`config.mk`:
```
export PLATFORM = asap7
export DESIGN_NAME = sm_run_ctrl
export DESIGN_NICKNAME = d
export VERILOG_FILES = /design/src/rtl/sm_run_pkg.sv /design/src/rtl/sm_run_bp.sv /design/src/rtl/sm_run_ctrl.sv
export SDC_FILE = /design/constraint.sdc
export NUM_CORES = 1
export LEC_CHECK = 0
export ABC_CLOCK_PERIOD_IN_PS = 370
export BUFFER_PORTS_ARGS = -buffer_cell BUFx2_ASAP7_75t_R
export CAP_MARGIN = 10
export CELL_PAD_IN_SITES_DETAIL_PLACEMENT = 0
export CELL_PAD_IN_SITES_GLOBAL_PLACEMENT = 1
export CORE_MARGIN = 1.2
export CORE_UTILIZATION = 49
export CORNER = BC
export CTS_CLUSTER_SIZE = 25
export DETAILED_ROUTE_END_ITERATION = 8
export GPL_ROUTABILITY_DRIVEN = 0
export GPL_TIMING_DRIVEN = 0
export PLACE_DENSITY = 0.95
export SLEW_MARGIN = 10
export SYNTH_ARGS = -nofsm -noshare
export SYNTH_HDL_FRONTEND = slang
export SYNTH_SLANG_ARGS = --single-unit
```
`constraint.sdc`:
```
# times in ps, capacitances in fF
create_clock -name clk -period 370 [get_ports clk]
set_clock_uncertainty 10 [all_clocks]
set_input_delay 55.5 -clock clk [delete_from_list [all_inputs] [get_ports clk]]
set_output_delay 55.5 -clock clk [all_outputs]
set_load 0.5 [all_outputs]
```
`src/rtl/sm_run_pkg.sv`:
```
// Shared command codes, state encodings and helpers for the schoolMIPS debug run controller.
// Used by sm_run_ctrl and, when SM_RUN_CTRL_BREAK_EN is defined, by sm_run_bp.
package sm_run_pkg;

   typedef enum logic [1:0] {
      CMD_CLR  = 2'b00,
      CMD_RUN  = 2'b01,
      CMD_HALT = 2'b10,
      CMD_STEP = 2'b11
   } cmd_e;

   typedef enum logic [1:0] {
      ST_HALTED = 2'b00,
      ST_RUN    = 2'b01,
      ST_STEP   = 2'b10
   } state_e;

   // True in the states where the core is allowed to advance on a tick.
   function automatic logic is_active(input state_e s);
      return (s == ST_RUN) || (s == ST_STEP);
   endfunction

endpackage

```
`src/rtl/sm_run_bp.sv`:
```
// Breakpoint comparator with resume-skip flag and sticky hit flag.
// Instantiated by sm_run_ctrl only when SM_RUN_CTRL_BREAK_EN is defined.
module sm_run_bp
   import sm_run_pkg::*;
(
   input  logic        i_clk,
   input  logic        i_rst,
   input  logic [31:0] i_pc,
   input  logic [31:0] i_bp_addr,
   input  logic        i_bp_en,
   input  state_e      i_state,
   input  logic        i_tick,
   input  logic        i_cpu_en,
   input  logic        i_resume,
   output logic        o_break_block,
   output logic        o_bp_hit
);

   logic r_skip;
   logic r_bp_hit;

   // The skip flag lets a resume step over the breakpoint it stopped on.
   assign o_break_block = i_bp_en && (i_pc == i_bp_addr) && is_active(i_state) && !r_skip;
   assign o_bp_hit      = r_bp_hit;

   always_ff @(posedge i_clk or posedge i_rst) begin
      if (i_rst) begin
         r_skip   <= 1'b0;
         r_bp_hit <= 1'b0;
      end else begin
         if (i_resume)
            r_skip <= 1'b1;
         else if (i_cpu_en)
            r_skip <= 1'b0;

         if (i_resume)
            r_bp_hit <= 1'b0;
         else if (o_break_block && i_tick)
            r_bp_hit <= 1'b1;
      end
   end

endmodule

```
`src/rtl/sm_run_ctrl.sv`:
```
// Debug run controller: turns divider ticks into CPU clock enables under RUN/HALT/STEP control.
// Optional breakpoint support is compiled in with `define SM_RUN_CTRL_BREAK_EN.
module sm_run_ctrl
   import sm_run_pkg::*;
#(
   parameter int CNT_W = 16,
   parameter int CYC_W = 32
) (
   input  logic             clk,
   input  logic             rst,
   input  logic             tick,
   input  logic             cmd_valid,
   input  logic [1:0]       cmd,
   input  logic [CNT_W-1:0] cmd_count,
   output logic             cmd_ready,
   output logic             cpu_en,
   output logic [1:0]       state,
   output logic             step_done,
   output logic [CYC_W-1:0] cycles
`ifdef SM_RUN_CTRL_BREAK_EN
   ,
   input  logic [31:0]      pc,
   input  logic [31:0]      bp_addr,
   input  logic             bp_en,
   output logic             bp_hit
`endif
);

   // Handshake: cmd_ready is always 1, so any cycle with cmd_valid=1 is an
   // accepted command; its effect appears after the following clock edge.

   state_e           r_state;
   state_e           w_state_nxt;
   logic [CNT_W-1:0] r_step_cnt;
   logic [CYC_W-1:0] r_cycles;
   logic             r_step_done;

   cmd_e w_cmd;
   logic w_cmd_clr;
   logic w_cmd_run;
   logic w_cmd_halt;
   logic w_cmd_step;
   logic w_step_zero;
   logic w_step_last;
   logic w_break_block;
   logic w_break_stop;
   logic w_cpu_en;

   assign w_cmd       = cmd_e'(cmd);
   assign w_cmd_clr   = cmd_valid && (w_cmd == CMD_CLR);
   assign w_cmd_run   = cmd_valid && (w_cmd == CMD_RUN);
   assign w_cmd_halt  = cmd_valid && (w_cmd == CMD_HALT);
   assign w_cmd_step  = cmd_valid && (w_cmd == CMD_STEP);
   assign w_step_zero = (cmd_count == '0);
   assign w_step_last = (r_state == ST_STEP) && w_cpu_en && (r_step_cnt == CNT_W'(1));

`ifdef SM_RUN_CTRL_BREAK_EN
   sm_run_bp u_bp (
      .i_clk         (clk),
      .i_rst         (rst),
      .i_pc          (pc),
      .i_bp_addr     (bp_addr),
      .i_bp_en       (bp_en),
      .i_state       (r_state),
      .i_tick        (tick),
      .i_cpu_en      (w_cpu_en),
      .i_resume      (w_cmd_run || w_cmd_step),
      .o_break_block (w_break_block),
      .o_bp_hit      (bp_hit)
   );
   assign w_break_stop = w_break_block && tick;
`else
   assign w_break_block = 1'b0;
   assign w_break_stop  = 1'b0;
`endif

   always_ff @(posedge clk or posedge rst) begin
      if (rst)
         r_state <= ST_HALTED;
      else
         r_state <= w_state_nxt;
   end

   // Commands override the internal stop conditions of the same cycle.
   always_comb begin
      w_state_nxt = r_state;
      if (w_step_last || w_break_stop)
         w_state_nxt = ST_HALTED;
      if (w_cmd_run)
         w_state_nxt = ST_RUN;
      else if (w_cmd_halt)
         w_state_nxt = ST_HALTED;
      else if (w_cmd_step)
         w_state_nxt = w_step_zero ? ST_HALTED : ST_STEP;
   end

   always_comb begin
      w_cpu_en = tick && is_active(r_state) && !w_break_block;
   end

   always_ff @(posedge clk or posedge rst) begin
      if (rst) begin
         r_step_cnt  <= '0;
         r_cycles    <= '0;
         r_step_done <= 1'b0;
      end else begin
         if (w_cmd_step)
            r_step_cnt <= cmd_count;
         else if (w_cmd_run || w_cmd_halt)
            r_step_cnt <= '0;
         else if ((r_state == ST_STEP) && w_cpu_en)
            r_step_cnt <= r_step_cnt - CNT_W'(1);

         if (w_cmd_clr)
            r_cycles <= '0;
         else if (w_cpu_en)
            r_cycles <= r_cycles + CYC_W'(1);

         r_step_done <= w_step_last || (w_cmd_step && w_step_zero);
      end
   end

   assign cmd_ready = 1'b1;
   assign cpu_en    = w_cpu_en;
   assign state     = r_state;
   assign step_done = r_step_done;
   assign cycles    = r_cycles;

endmodule
```
=== Word level (Yosys, flattened, before mapping) ===
Cells that the tools add are included.

* Flip-flop bits (word level): 51
* Bits of input ports: 22
* Output and inout port bits: 37
* Logic and storage cells: 38

* Add/subtract/negate cells: 2
* Equality and inequality tests: 6
* Muxes and demuxes: 10
* Reductions and logical operators: 16

{| class="wikitable"
|+ Operators by type and width
! cell !! count
|-
| $mux 32 || 2
|-
| $mux 16 || 3
|-
| $add 32x1->32 const B || 1
|-
| $eq 16x1->1 const B || 1
|-
| $logic_not 16->1 || 1
|-
| $sub 16x1->16 const B || 1
|-
| $mux 2 || 5
|-
| $logic_and 1x1->1 || 8
|-
| $eq 2x2->1 const B || 3
|-
| $eq 2x1->1 const B || 2
|-
| $reduce_bool 4->1 || 1
|-
| $logic_or 1x1->1 || 3
|-
| $reduce_bool 3->1 || 1
|-
| $logic_not 2->1 || 1
|-
| $reduce_bool 2->1 || 1
|}

=== Depth between registers and ports, before layout ===
Gate-level depths: netlist of run 1.

* Depth after elaboration: 9
* Mapped depth: 7
* Gate-level depth less buffers: 5

=== Worst setup path before layout of run 1 ===
OpenSTA, ideal clock, no wires.

* Path type: register to register
* From: register r_cycles[4] (netlist: cycles[4])
* To: register r_cycles[29] (netlist: cycles[29])
* Arrival: 206.6 ps
* Setup slack: 138.6 ps
* Stages on the path, launching flop included: 7
* Period minus slack after synthesis: 231.4 ps
* Path through: DFFASRHQNx1 OR5x1 OR5x1 BUFx6f OR4x1 OAI21x1 AND3x2

* Longest elaborated chain between the ends: 3

{| class="wikitable"
|+ Ends and longest elaborated chain
! what !! line !! source
|-
| start, declared || sm_run_ctrl.sv:35 || <nowiki>logic [CYC_W-1:0] r_cycles;</nowiki>
|-
| start signal, assigned || sm_run_ctrl.sv:117 || <nowiki>r_cycles <= r_cycles + CYC_W'(1);</nowiki>
|-
| $add 32x1->32 || sm_run_ctrl.sv:117 ||
|-
| $mux 32 || sm_run_ctrl.sv:116 || <nowiki>else if (w_cpu_en)</nowiki>
|-
| $mux 32 || sm_run_ctrl.sv:114 || <nowiki>if (w_cmd_clr)</nowiki>
|}

No other way between the ends. The select of a mux whose other input is x is not followed.
A chain may end at the register's enable or synchronous reset.

=== Worst setup path in the final report of run 1 ===
Same ends and word-level chain as after synthesis.

==> results.cfg, run 1 <==
[outcome]
status = completed

[timing]
fmax_mhz = 3980
setup_tns_ps = 0
hold_viol = 0
timing.slew.headroom_pct = 45.4
finalSetupViolations = 0
finalCritPeriodShare_pct = 67.9
slew_violations = 0
rsz0062_at_grt = no
tightestPinTransition_ps = 175
period_needed_ps = 251

[routing]
vias_per_cell = 6.85
wl_um = 918
dr_wl_m3_um = 457
wl_per_cell_um = 1.80
wl_m2_um = 317
post-route-drc-count = 0
dr.pass1.iters = 4
vias = 3486
wl_m4_um = 118
first_iter_violations = 120
ant_nets = 0

[global_route]
grt_pass1_wl_um = 1470
grt_use_total_pct = 8.02
overflow = 0
grt_max_degree = 52
grt_pass1_vias = 3167

[clock_tree]
htreeDepth = 2
cts_buffers = 5
clockBufferDepth = 2
cts_resized = 0
cts-root-buf = BUFx2
cts_setup_buffers = 0
cts_hold_buffers = 0
cts.sinks = 51
clk_pin_slew_ps = 37
cts_tree = done
clock_latency_ps = 43

[setup_path]
cp.arrival_ps = 271
worstPathRequired_ps = 390
cp_max_fo = 8
start_kind = register
worstSetupPathType = register to register
end_kind = register

[logic_synthesis]
syn-cell-area_um2 = 44.5
synth.avg_cell_area_um2 = 0.136
yosysWarnings = 1
synth.distinct_cells = 33
synth-seq-cells = 51
yosysSeqAreaShare_pct = 43.5
synthCells = 326

[layout]
fin_cells = 509
num_antenna_cells = 0
final_net_count = 462
final_layout_size_suffix_gt1_share_pct = 29.7
fillers = 503
syn_to_final_growth_pct = 20.4

[pwr]
intPower_uw = 271
switching_share_pct = 37.3
ir_drop_mv = 2.57
power_density_nw_per_um2 = 8090
seqPwrFrac_pct = 41.8
power.leakage_uw = 0.0263
clockPowerShare_pct = 26.0
p_comb_share_pct = 32.2
power_switching_uw = 161

[place]
dp_hpwl_um = 689
placedCellCount = 501
numPortBuffers = 56

[floorplanning]
ios = 59
placementRows = 34
die_w_um = 11.9
start_util_pct = 51.3
die_height_um = 11.9
core-area_um2 = 86.8
die-area_um2 = 142

[flow_run]
drv_cap = 0

[hold_path]
hp-class = input port to register
-- power groups by stage --
| stage | sequential [µW] | combinational (µW) | clock, µW |
|---|---|---|---|
| 2_1_floorplan | 182 | 112 | 0 |
| 3_5_place_dp | 185 | 139 | 0 |
| 6_report | 181 | 139 | 113 |
| 4_1_cts | 181 | 139 | 113 |
| 5_1_grt | 183 | 146 | 119 |
| 3_3_place_gp | 185 | 137 | 0 |
-- layout by cell type, fill, tap and decap left out, drive strengths merged --
cell type / instances
BUF: 76
INV: 57
TIEHI: 52
DFFASRHQN: 51
AND3: 25
OR4: 24
OR3: 20
AND2: 19
NAND2: 15
OAI21: 14
XNOR2: 14
AO21: 12
AND4: 8
AO32: 8
OA211: 6
AO22: 6
OA21: 6
OR2: 5
OR5: 5
AND5: 5
NOR2: 4
AOI22: 2
XOR2: 1
AOI21: 1
NAND3: 1
AO33: 1
AO221: 1
AO222: 1
AOI211: 1
-- per-stage QoR --
step	utilization [%]	cell area (µm²)	hold slack [ps]	setup slack [ps]	power (µW)
floorplan	-	46.7	35.3	139	294
finish	61.7	53.6	8.32	119	433
global placement	60.8	52.8	38.4	129	322
global route	61.7	53.6	6.52	114	448
detailed placement	60.8	52.8	38.6	128	324
CTS	61.7	53.6	8.61	121	433
-- sequential cells by signal (all words and copies together), names as in the netlist --
signal and flops:
state 2, step_done 1, cycles 32, r_step_cnt 16
-- metal layers --
metal | global-route usage [%] | part of all wire, % | up-vias
M1 | - | - | 1317
M2 | 18.1 | 35 | 1894
M3 | 16.5 | 50 | 243
M4 | 2.71 | 13 | 32
M5 | 1.66 | 2.6 | 0
M6 | 0 | 0 | 0
M7 | 0 | 0 | -
-- area by class of cell --
| class | instances | area, µm² | area share [%] |
|---|---|---|---|
| timing repair buffer | 56 | 4.08 | 7.62 |
| multi-input combinational | 205 | 21.5 | 40.2 |
| tie | 52 | 2.27 | 4.25 |
| clock buffer | 6 | 0.598 | 1.12 |
| tap | 68 | 1.98 | 3.70 |
| buffer | 14 | 1.18 | 2.21 |
| sequential | 51 | 19.3 | 36.1 |
| clock inverter | 2 | 0.175 | 0.327 |
| inverter | 55 | 2.42 | 4.52 |
-- synth_stat cells --
| master | n | share of area, % |
|---|---|---|
| BUFx3 | 1 | 0.20 |
| NAND3x1 | 1 | 0.36 |
| AND3x2 | 1 | 0.23 |
| AOI22x1 | 2 | 0.66 |
| OA211x2 | 6 | 1.6 |
| NOR2x1 | 4 | 0.79 |
| AO22x1 | 6 | 1.8 |
| AND5x1 | 5 | 1.3 |
| AO222x2 | 1 | 0.39 |
| AND2x2 | 19 | 3.7 |
| OR2x2 | 5 | 0.98 |
| BUFx2 | 11 | 1.8 |
| XOR2x2 | 1 | 0.36 |
| OR3x1 | 20 | 3.9 |
| XNOR2x2 | 12 | 4.3 |
| OA21x2 | 6 | 1.4 |
| AO221x1 | 1 | 0.33 |
| AOI21x1 | 1 | 0.26 |
| NAND2x1 | 15 | 3.0 |
| AO21x1 | 12 | 2.4 |
| BUFx6f | 2 | 0.66 |
| OR5x1 | 5 | 1.3 |
| XNOR2x1 | 2 | 0.79 |
| AO32x1 | 8 | 2.1 |
| AOI211x1 | 1 | 0.39 |
| INVx1 | 55 | 5.4 |
| AO33x2 | 1 | 0.33 |
| TIEHIx1 | 1 | 0.098 |
| AND3x1 | 24 | 4.7 |
| AND4x1 | 8 | 1.8 |
| DFFASRHQNx1 | 51 | 43 |
| OAI21x1 | 14 | 3.7 |
| OR4x1 | 24 | 5.5 |
-- worst max-delay path, stage by stage (launching register included) --
cell and delay [ps]:
DFFASRHQNx1 55, OR5x1 49, OR5x1 38, BUFx6f 17, OR4x1 33, OAI21x1 12
AND3x2 22
-- cell families (layout without fill, tap and decap cells) --
logic type             after synthesis  after routing  synth area share, %
flip-flops                          51             51                 43.5
AO/OA/AOI/OAI                       59             59                 15.2
XOR/XNOR                            15             15                 5.48
AND/OR/NAND/NOR                    131            131                 27.7
other                                1             52               0.0984
buffers and inverters               69            133                 8.07
-- path summary, 6_finish.rpt --
path	start	end	slack, ps	cells after the start
max reg2reg	cycles[4]$_DFFE_PP0P_	cycles[29]$_DFFE_PP0P_	119	6
min reg2reg	r_step_cnt[4]$_DFFE_PP0P_	r_step_cnt[4]$_DFFE_PP0P_	41	1
min	cmd[1]	state[0]$_DFFE_PP0P_	8	2
max in group asynchronous	rst	r_step_cnt[12]$_DFFE_PP0P_	278	2
min in group asynchronous	rst	r_step_cnt[7]$_DFFE_PP0P_	28	2
max	cycles[4]$_DFFE_PP0P_	cycles[29]$_DFFE_PP0P_	119	6
Power figures use the tool's default switching activity.
==> inputs of run 2 (changes only) <==
ABC_CLOCK_PERIOD_IN_PS = 220   (was 370)
CORE_UTILIZATION = 41   (was 49)
PLACE_DENSITY = 0.86   (was 0.95)
clock period = 220 ps   (was 370 ps; I/O delays follow)
==> results.cfg, run 2 (synthesis results as in run 1) <==
[global_route]
grt_use_m4_pct = 2.64
grt_use_total_pct = 7.56
grtUsagem2_pct = 17.3
grt_pass1_wl_um = 1620
overflow = 0
grt_util_m3_pct = 15.0
grt_pass1_vias = 3352
grt-busiest-layer = M2
grt_max_degree = 52

[layout]
final_area_um2 = 58.1
final_cell_mix = 80 x BUFx2, 53 x INVx1, 52 x TIEHIx1
final_common_cell = BUFx2
num_antenna_cells = 0
syn_to_final_growth_pct = 30.7
final_layout_size_suffix_gt1_share_pct = 37.7
fillers = 590
largest_reg_flops = 32
final_net_count = 508

[floorplanning]
core-area_um2 = 106
die_height_um = 12.8
placementRows = 38
die_w_um = 12.8
ios = 59
die-area_um2 = 164
start_util_pct = 41.8

[setup_path]
worstSetupPathType = register to register
crit-reg2reg-launch = cycles[13]$_DFFE_PP0P_
worstPathRequired_ps = 239
critical_path_buf_inv_count = 0
slowest_delay_ps = 56
cp.arrival_ps = 258
crit_chain = OR4x1, OR4x1, OR4x1, OAI21x1, AND3x2
end_kind = register
cp_max_fo = 6
cp-startpoint = cycles[13]$_DFFE_PP0P_
slowest_stage = DFFASRHQNx1
path_common_cell = OR4x1
start_kind = register
crit_family = simple AND/OR/NAND/NOR gates

[timing]
hold_viol = 0
finalSetupViolations = 14
fmax_mhz = 4180
slew_violations = 0
tightestPinTransition_ps = 165
finalCritPeriodShare_pct = 109
fin_ws_ps = -19.3
period_needed_ps = 239
setup_tns_ps = -91.8
rsz0062_at_grt = yes
timing.slew.headroom_pct = 48.4
whs_ps = 2.90

[clock_tree]
cts.sinks = 51
clk_pin_slew_ps = 32
cts-root-buf = BUFx2
cts_buffers = 5
clock_latency_ps = 43
cts_tree = done
htreeDepth = 2
clockBufferDepth = 2

[routing]
wl_per_cell_um = 1.85
wl_m2_um = 366
first_iter_violations = 85
vias = 3779
wl_um = 1040
ant_nets = 0
wl_m4_um = 114
post-route-drc-count = 0
dr.pass1.iters = 4
dr_wl_m3_um = 522
vias_per_cell = 6.72

[pwr]
ir_drop_mv = 4.96
p_comb_share_pct = 37.1
seqPwrFrac_pct = 38.4
switching_share_pct = 35.3
intPower_uw = 504
power_uw = 779
power.leakage_uw = 0.0321
clockPowerShare_pct = 24.5
power_density_nw_per_um2 = 13400
power_switching_uw = 274

[outcome]
status = finished, violations left
failed_checks = negative setup slack

[flow_run]
drv_cap = 0

[place]
dp_hpwl_um = 738
numPortBuffers = 56
placed_cell_area_um2 = 53.2

[hold_path]
hp-class = input port to register
worstHoldStart = cmd_count[0]
-- run 2: cell count changes in the layout (fill, tap and decap cells not counted), sizes merged --
cell / previous run / this run
BUF: 76 / 123
INV: 57 / 55
-- run 2: final timing paths --
kind	end	slack, ps	cells past startpoint
hold reg to reg	r_step_cnt[4]$_DFFE_PP0P_	43	1
max in group asynchronous	cycles[1]$_DFFE_PP0P_	152	2
setup reg to reg	cycles[29]$_DFFE_PP0P_	-19	5
setup / recovery	cycles[29]$_DFFE_PP0P_	-19	5
min in group asynchronous	cycles[7]$_DFFE_PP0P_	13	2
hold / removal	r_step_cnt[0]$_DFFE_PP0P_	3	3
-- run 2: metrics by stage --
stage	cells	util, %	setup slack, ps
after floorplan	377	-	-10.3
after global placement	509	50.0	-18.9
after detailed placement	509	50.0	-20.9
after CTS	546	53.2	-17.9
after global routing	562	54.6	-23.1
final	562	54.6	-19.3
-- run 2: layout make-up --
class | instances | area [µm²] | area share (%)
Inverter | 55 | 2.43 | 4.19
Sequential cell | 51 | 19.3 | 33.3
Tie cell | 52 | 2.27 | 3.91
Timing Repair Buffer | 102 | 7.98 | 13.7
Clock buffer | 7 | 0.773 | 1.33
Multi-Input combinational cell | 205 | 21.8 | 37.6
Buffer | 14 | 1.25 | 2.16
Tap cell | 76 | 2.22 | 3.81
-- run 2: routing by layer --
metal | up-vias | part of all wire [%]
M7 | - | 0
M6 | 0 | 0
M5 | 0 | 3.6
M4 | 42 | 11
M3 | 284 | 50
M2 | 2045 | 35
M1 | 1408 | -
-- run 2: power groups by stage --
stage                     Sequential, µW  Combinational [µW]  Clock (µW)
final                                299                 289         191
after global routing                 301                 301         202
after global placement               312                 235           0
after floorplan                      308                 190           0
after detailed placement             314                 237           0
after CTS                            300                 270         192
-- run 2: worst reg2reg max path: stages (launching register included) --
cell	delay (ps)
DFFASRHQNx1	56
OR4x1	43
OR4x1	42
OR4x1	41
OAI21x1	12
AND3x2	21
-- run 2: repair_timing --
| item | 4_1_cts | 5_1_grt |
|---|---|---|
| setup buffers | 23 | 14 |
| setup endpoints to repair | 27 | 27 |
| hold endpoints to repair | 5 | 2 |
| gates resized for setup | 2 | 6 |
| pin swaps | 13 | 17 |
| hold buffers | 7 | 2 |
